**config.mk**
```make
export PLATFORM = asap7
export DESIGN_NAME = sub_16bits_pipe
export DESIGN_NICKNAME = d
export VERILOG_FILES = /design/src/rtl/sub_16bits_pipe.sv
export SDC_FILE = /design/constraint.sdc
export NUM_CORES = 1
export LEC_CHECK = 0
export BUFFER_PORTS_ARGS = -buffer_cell BUFx2_ASAP7_75t_R
export CELL_PAD_IN_SITES_DETAIL_PLACEMENT = 0
export CELL_PAD_IN_SITES_GLOBAL_PLACEMENT = 2
export CORE_MARGIN = 1
export CORE_UTILIZATION = 32
export CORNER = BC
export CTS_CLUSTER_DIAMETER = 10
export DETAILED_ROUTE_END_ITERATION = 7
export HOLD_SLACK_MARGIN = 8.0
export PLACE_DENSITY_LB_ADDON = 0.1
export REMOVE_ABC_BUFFERS = 1
export SYNTH_ARGS = -nofsm -noshare
export SYNTH_HDL_FRONTEND = slang
export SYNTH_SLANG_ARGS = --single-unit
```
**constraint.sdc**
```tcl
# times in ps, capacitances in fF
create_clock -name clk -period 220 [get_ports clk]
set_clock_uncertainty 15 [all_clocks]
set_input_delay 11 -clock clk [delete_from_list [all_inputs] [get_ports clk]]
set_output_delay 11 -clock clk [all_outputs]
set_load 1 [all_outputs]
```
**src/rtl/sub_16bits_pipe.sv**
```systemverilog
// Two-stage pipelined 16-bit subtractor (x - y - b_in) behind a valid/ready handshake.
// Optional: define SUB_SAT_EN to clamp signed overflow to 16'h7FFF / 16'h8000.

module sub_cla_slice #(
    parameter int W = 8
) (
    input  logic [W-1:0] i_a,
    input  logic [W-1:0] i_b,
    input  logic         i_c,
    output logic [W-1:0] o_sum,
    output logic         o_c
);
    // Each carry is a flat OR of generate terms gated by propagate products (look-ahead, no ripple chain).
    always_comb begin
        logic [W-1:0] g;
        logic [W-1:0] p;
        logic [W:0]   c;
        logic         acc;
        logic         prod;
        g    = i_a & i_b;
        p    = i_a ^ i_b;
        c    = '0;
        c[0] = i_c;
        acc  = 1'b0;
        prod = 1'b0;
        for (int i = 0; i < W; i++) begin
            acc  = g[i];
            prod = p[i];
            for (int j = i - 1; j >= 0; j--) begin
                acc  = acc | (prod & g[j]);
                prod = prod & p[j];
            end
            c[i+1] = acc | (prod & i_c);
        end
        o_sum = p ^ c[W-1:0];
        o_c   = c[W];
    end
endmodule

module sub_16bits_pipe #(
    parameter int LO_W = 8
) (
    input  logic        clk,
    input  logic        rst_n,
    input  logic        in_valid,
    output logic        in_ready,
    input  logic [15:0] x,
    input  logic [15:0] y,
    input  logic        b_in,
    output logic        out_valid,
    input  logic        out_ready,
    output logic [15:0] d,
    output logic        b_out,
    output logic        ovf
);
    localparam int HI_W = 16 - LO_W;

    logic [2:1]      r_vld_pipe;
    logic [LO_W-1:0] r_s1_dlo;
    logic            r_s1_bor;
    logic [HI_W-1:0] r_s1_xhi;
    logic [HI_W-1:0] r_s1_yhi;

    logic            w_s1_adv;
    logic            w_s2_adv;
    logic            w_s1_load;
    logic            w_s2_load;
    logic [LO_W-1:0] w_lo_sum;
    logic            w_lo_c;
    logic [HI_W-1:0] w_hi_sum;
    logic            w_hi_c;
    logic [15:0]     w_d_wrap;
    logic [15:0]     w_d_res;
    logic            w_ovf;
    logic            w_x15;

    assign w_s2_adv  = !r_vld_pipe[2] || out_ready;
    assign w_s1_adv  = !r_vld_pipe[1] || w_s2_adv;
    assign w_s1_load = in_valid && w_s1_adv;
    assign w_s2_load = r_vld_pipe[1] && w_s2_adv;
    assign in_ready  = w_s1_adv;
    assign out_valid = r_vld_pipe[2];

    // Subtraction as x + ~y + ~b_in; carry and borrow are complements of each other.
    sub_cla_slice #(.W(LO_W)) u_lo (
        .i_a   (x[LO_W-1:0]),
        .i_b   (~y[LO_W-1:0]),
        .i_c   (~b_in),
        .o_sum (w_lo_sum),
        .o_c   (w_lo_c)
    );

    sub_cla_slice #(.W(HI_W)) u_hi (
        .i_a   (r_s1_xhi),
        .i_b   (~r_s1_yhi),
        .i_c   (~r_s1_bor),
        .o_sum (w_hi_sum),
        .o_c   (w_hi_c)
    );

    assign w_x15    = r_s1_xhi[HI_W-1];
    assign w_d_wrap = {w_hi_sum, r_s1_dlo};
    assign w_ovf    = (w_x15 != r_s1_yhi[HI_W-1]) && (w_d_wrap[15] != w_x15);

`ifdef SUB_SAT_EN
    assign w_d_res = w_ovf ? (w_x15 ? 16'h8000 : 16'h7FFF) : w_d_wrap;
`else
    assign w_d_res = w_d_wrap;
`endif

    always_ff @(posedge clk) begin
        if (!rst_n) begin
            r_vld_pipe <= '0;
            r_s1_dlo   <= '0;
            r_s1_bor   <= 1'b0;
            r_s1_xhi   <= '0;
            r_s1_yhi   <= '0;
            d          <= '0;
            b_out      <= 1'b0;
            ovf        <= 1'b0;
        end else begin
            if (w_s1_adv)
                r_vld_pipe[1] <= in_valid;
            if (w_s1_load) begin
                r_s1_dlo <= w_lo_sum;
                r_s1_bor <= ~w_lo_c;
                r_s1_xhi <= x[15:LO_W];
                r_s1_yhi <= y[15:LO_W];
            end
            if (w_s2_adv)
                r_vld_pipe[2] <= r_vld_pipe[1];
            if (w_s2_load) begin
                d     <= w_d_res;
                b_out <= ~w_hi_c;
                ovf   <= w_ovf;
            end
        end
    end
endmodule

```
## Word-level counts from Yosys, hierarchy flattened

Index checks and enable logic that the tools add are counted.

- ROM bits: 0
- Latch bits: 0
- Word-level logic and storage cells: 230
- Output and inout port bits: 20
- Register bits: 45
- Memories kept: 0
- Bits in writable memories: 0

- Add/sub/neg operators: 0
- Bitwise operators: 212
- Shifts and indexed selects: 0
- Reduce and logical (&&, ||, !) cells: 7
- Div/mod/pow operators: 0
- Multipliers: 0
- Magnitude comparators: 0
- Mux-type cells: 0
- Equality and inequality tests: 2

Operators with widths:

| cell | number |
|---|---|
| bitwise AND 1 bit | 128 |
| bitwise OR 1 bit | 72 |
| bitwise XOR 8 bit | 4 |
| bitwise AND 8 bit | 2 |
| NOT 8 bit | 2 |
| NOT 1 bit | 4 |
| logical AND 1 bit | 3 |
| zero test 1 bit | 2 |
| logical OR 1 bit | 2 |
| != test 1 bit | 2 |

## Logic depth before layout (Yosys ltp)

- Depth in word-level cells: 13
- Mapped depth: 9

## Hierarchy

Synthesis repeated with hierarchy kept, for this count alone.

- Cell total of the unflattened synthesis: 307
- Area total of the unflattened synthesis: 40.197 µm²

By module, submodules not included:

| module | sequential area each (µm²) | area an instance (µm²) | cells each | instances |
|---|---|---|---|---|
| sub_16bits_pipe | 13.122 | 26.900 | 209 | 1 |
| sub_cla_slice | 0.000 | 6.648 | 49 | 2 |

## Worst setup path before layout

Ideal clock, no wire load.

- Kind: register to register
- Start point: register r_s1_xhi[0]
- End point: register d[12]
- Period minus slack after synthesis: 230.8 ps
- Stages on the path, launching flop included: 10
- Arrival: 205.7 ps
- Slack: -10.8 ps
- Path buffers: 0
- Setup time: 10.1 ps
- Required time: 194.9 ps
- Cell sequence: DFFHQNx1 > INVx1 > MAJx2 > OA21x2 > INVx1 > FAx1 > FAx1 > XOR2x2 > NAND2x1 > OA211x2

- Word-level cells in the longest chain between the ends: 5
- Elaborated cells between the ends (all ways): 8
- Those cells by class: bitwise: 8

Ends and longest elaborated chain:

| item | RTL line | RTL |
|---|---|---|
| start: declaration | 61 | `logic [HI_W-1:0] r_s1_xhi;` |
| start signal: assignment | 127 | `r_s1_xhi <= x[15:LO_W];` |
| bitwise AND 8 bit or bitwise XOR 8 bit (tied branches) | 20, 21 |  |
| bitwise AND 1 bit, on equally long branches | 30, 31 |  |
| bitwise OR 1 bit or bitwise AND 1 bit (tied branches) | 30, 33 |  |
| bitwise OR 1 bit * | 33 | `c[i+1] = acc \| (prod & i_c);` |
| bitwise XOR 8 bit * | 35 | `o_sum = p ^ c[W-1:0];` |
| end signal: assignment | 133 | `d <= w_d_res;` |
| end: declaration | 52 | `output logic [15:0] d,` |

Every way passes the cells marked *; elsewhere a longest branch is shown, timed or not.
A chain may end at the register's enable or synchronous reset.

## Worst setup path after layout

Ends and elaborated chain as after synthesis.

==> impl_metrics.env <==
export IMPL_status="finished, final reports clean"
export IMPL_drt_iter0_drc=42
export IMPL_critPathKind="reg -> reg"
export IMPL_gr_usage_all_layers=0.06462
export IMPL_cpMaxStageDelayCell="DFFHQNx1"
export IMPL_avgViaCountPerCell=5.687
export IMPL_core_um2=117.8
export IMPL_seqPwrFrac=0.403
export IMPL_ys_seq_area_frac=0.3419
export IMPL_grt_max_degree=31
export IMPL_rows=40
export IMPL_clockPowerShare=0.257
export IMPL_worstPathRequired_ps=248
export IMPL_final_cell_mix="BUFx2 (157), INVx1 (53), DFFHQNx1 (45), OA211x2 (41), NAND2x1 (31)"
export IMPL_io_buffers=56
export IMPL_path_cells="INVx1 -> MAJx2 -> OA21x2 -> INVx2 -> FAx1 -> FAx1 -> XOR2x2 -> NAND2x1 -> OA211x2"
export IMPL_slew_headroom=0.8257
export IMPL_nets=515
export IMPL_syn_avg_cell_area_um2=0.1267
export IMPL_hold_viol=0
export IMPL_cts_tree="built"
export IMPL_start_util=0.3257
export IMPL_synth_async_reset_ratio=0
export IMPL_drc_errors=0
export IMPL_insertedDiodeCount=0
export IMPL_endpoint_kind="flip-flop"
export IMPL_internal_power_uw=636.1
export IMPL_crit_fanout=2
export IMPL_switching_share=0.2814
export IMPL_syn2layout_area_growth_pct=40.35
export IMPL_cts_root_buf="BUFx4"
export IMPL_critPathMaxStageDelay_ps=41
export IMPL_htree_levels=2
export IMPL_cts_buffers=5
export IMPL_die_w_um=12.95
export IMPL_drive_above_1_share=0.5805
export IMPL_first_pass_iters=4
export IMPL_grt_pass1_vias=3260
export IMPL_ys_types=35
export IMPL_setup_viol=0
export IMPL_grt_overflow_total=0
export IMPL_ant_nets=0
export IMPL_netlist_area_um2=38.38
export IMPL_peakVddDrop_mv=7.939
export IMPL_tightestPinTransition_ps=55.78
export IMPL_grt_pass1_wl_um=1419
export IMPL_p_sw_uw=249.1
export IMPL_clock_latency_ps=44
export IMPL_ios=57
export IMPL_setup_ws_ps=5.345
export IMPL_max_cap_violations=0
export IMPL_vias=3139
export IMPL_pwr_share_comb=0.340
export IMPL_path_common_cell="FAx1"
export IMPL_synthCells=303
export IMPL_clk_pin_slew_worst_paths_ps=21
export IMPL_synth_warnings=1
export IMPL_critPathLaunchType="flip-flop"
export IMPL_max_freq_ghz=4.659
export IMPL_ys_flop_type="DFFHQNx1"
export IMPL_dieArea_um2=167.7
export IMPL_die_h_um=12.95
export IMPL_hp_class="in -> reg"
export IMPL_mostFrequentLayoutCell="BUFx2"
export IMPL_maxSlewViolCount=0
export IMPL_rsz0062_at_grt="yes"
export IMPL_p_per_area_nw_per_um2=16440
export IMPL_worstPathArrival_ps=242
export IMPL_post_route_period_util=0.9757
export IMPL_yosys_register_bits=45
export IMPL_setup_tns_ps=0
export IMPL_leakagePower_uw=0.03360
export IMPL_place_congestion=0.5007
export IMPL_cts_sinks=45
export IMPL_dp_hpwl_um=596.7
export IMPL_wl_per_cell_um=1.509
export IMPL_post_place_ws_ps=-1.761
export IMPL_clk_path_buf_depth=2
export IMPL_period_minus_slack_ps=214.7
export IMPL_p_total_uw=885.2
export IMPL_fill_cells=690
export IMPL_wl_um=833
==> final timing paths <==
path | slack, ps | cells after the start | startpoint | to
worst max-delay path | 5 | 9 | r_s1_xhi[0]$_SDFFE_PN0P_ | d[12]$_SDFFE_PN0P_
worst min-delay path | 10 | 5 | y[0] | r_s1_dlo[0]$_SDFFE_PN0P_
worst max register to register | 5 | 9 | r_s1_xhi[0]$_SDFFE_PN0P_ | d[12]$_SDFFE_PN0P_
worst min register to register | 34 | 2 | b_out$_SDFFE_PN0P_ | b_out$_SDFFE_PN0P_
==> Yosys cell counts (all sizes together), types with 2 or more instances <==
cell | n | area (um2)
INV | 55 | 2.435
DFFHQN | 45 | 13.12
OA211 | 41 | 4.782
NAND2 | 32 | 2.858
AO21 | 18 | 1.575
BUF | 16 | 1.239
XNOR2 | 12 | 1.968
AND2 | 9 | 0.7873
OA21 | 9 | 0.9185
OR3 | 9 | 0.8019
FA | 7 | 1.429
XOR2 | 7 | 1.123
AND3 | 5 | 0.4374
AO22 | 5 | 0.6561
OAI21 | 5 | 0.5832
AND4 | 4 | 0.4082
MAJ | 4 | 0.5249
NOR2 | 4 | 0.3499
AO221 | 2 | 0.3062
AO32 | 2 | 0.2333
AOI22 | 2 | 0.2916
OA31 | 2 | 0.4374
OR2 | 2 | 0.1750
==> registers in the layout, summed over array words and instances (netlist names) <==
signal      flops
r_vld_pipe      2
r_s1_yhi        8
d              16
r_s1_xhi        8
ovf             1
r_s1_dlo        8
b_out           1
r_s1_bor        1
==> timing repair <==
item | CTS | global route
hold buffers | 99 | 1
setup buffers | 0 | 0
hold endpoints to repair | 37 | 1
setup endpoints to repair | 0 | 2
gates resized for setup | 0 | 1
==> per-stage QoR <==
step | std cells | cell area, um2 | hold WS [ps] | util
floorplan | 287 | 37.14 | -3.767 | -
global placement | 444 | 45.50 | 18.44 | 0.3863
detailed placement | 444 | 45.50 | 18.56 | 0.3863
CTS | 551 | 53.77 | 8.150 | 0.4564
global route | 552 | 53.86 | 10.03 | 0.4572
finish | 552 | 53.86 | 9.556 | 0.4572
==> layout make-up <==
type                            instances  area [um2]  share of cell area
Clock buffer                            8       1.050             0.01949
Inverter                               55       2.449             0.04548
Multi-Input combinational cell        187       21.58              0.4006
Sequential cell                        45       13.12              0.2436
Tap cell                               80       2.333             0.04331
Timing Repair Buffer                  177       13.33              0.2474
==> cell families (layout without fill, tap and decap cells) <==
group                      after synthesis  count (layout)  synth area share
AOI/OAI and AO/OA                       89              89            0.2679
buffers and inverters                   71             240           0.09574
and+or+nand+nor                         68              68            0.1630
DFF                                     45              45            0.3419
xor gates and xnor gates                19              19           0.08055
adders and majority gates               11              11           0.05091
==> routing by layer <==
layer  track usage  up-vias  wire length, um
M1               -     1337                -
M6               0        0                0
M3          0.1352      101              416
M4         0.02010       31               49
M5         0.02150        0               29
M7               0        -                0
M2          0.1378     1670              338
==> worst max-delay path, delay by kind of cell (launching register included) <==
| family | cells | cell delay (ps) |
|---|---|---|
| fa+ha+maj | 3 | 62 |
| compound gates | 2 | 43 |
| flops | 1 | 41 |
| xor+xnor | 1 | 30 |
| buf+inv | 2 | 17 |
| simple gates | 1 | 5 |
==> power by group through the flow <==
stage               registers, uW  logic, uW  clock network (uW)
detailed placement            368        254                   0
finish                        356        301                 227
global placement              368        254                   0
floorplan                     369        184                   0
global route                  358        318                 241
CTS                           357        302                 233
Note: power is estimated with default switching activity, not from simulation.
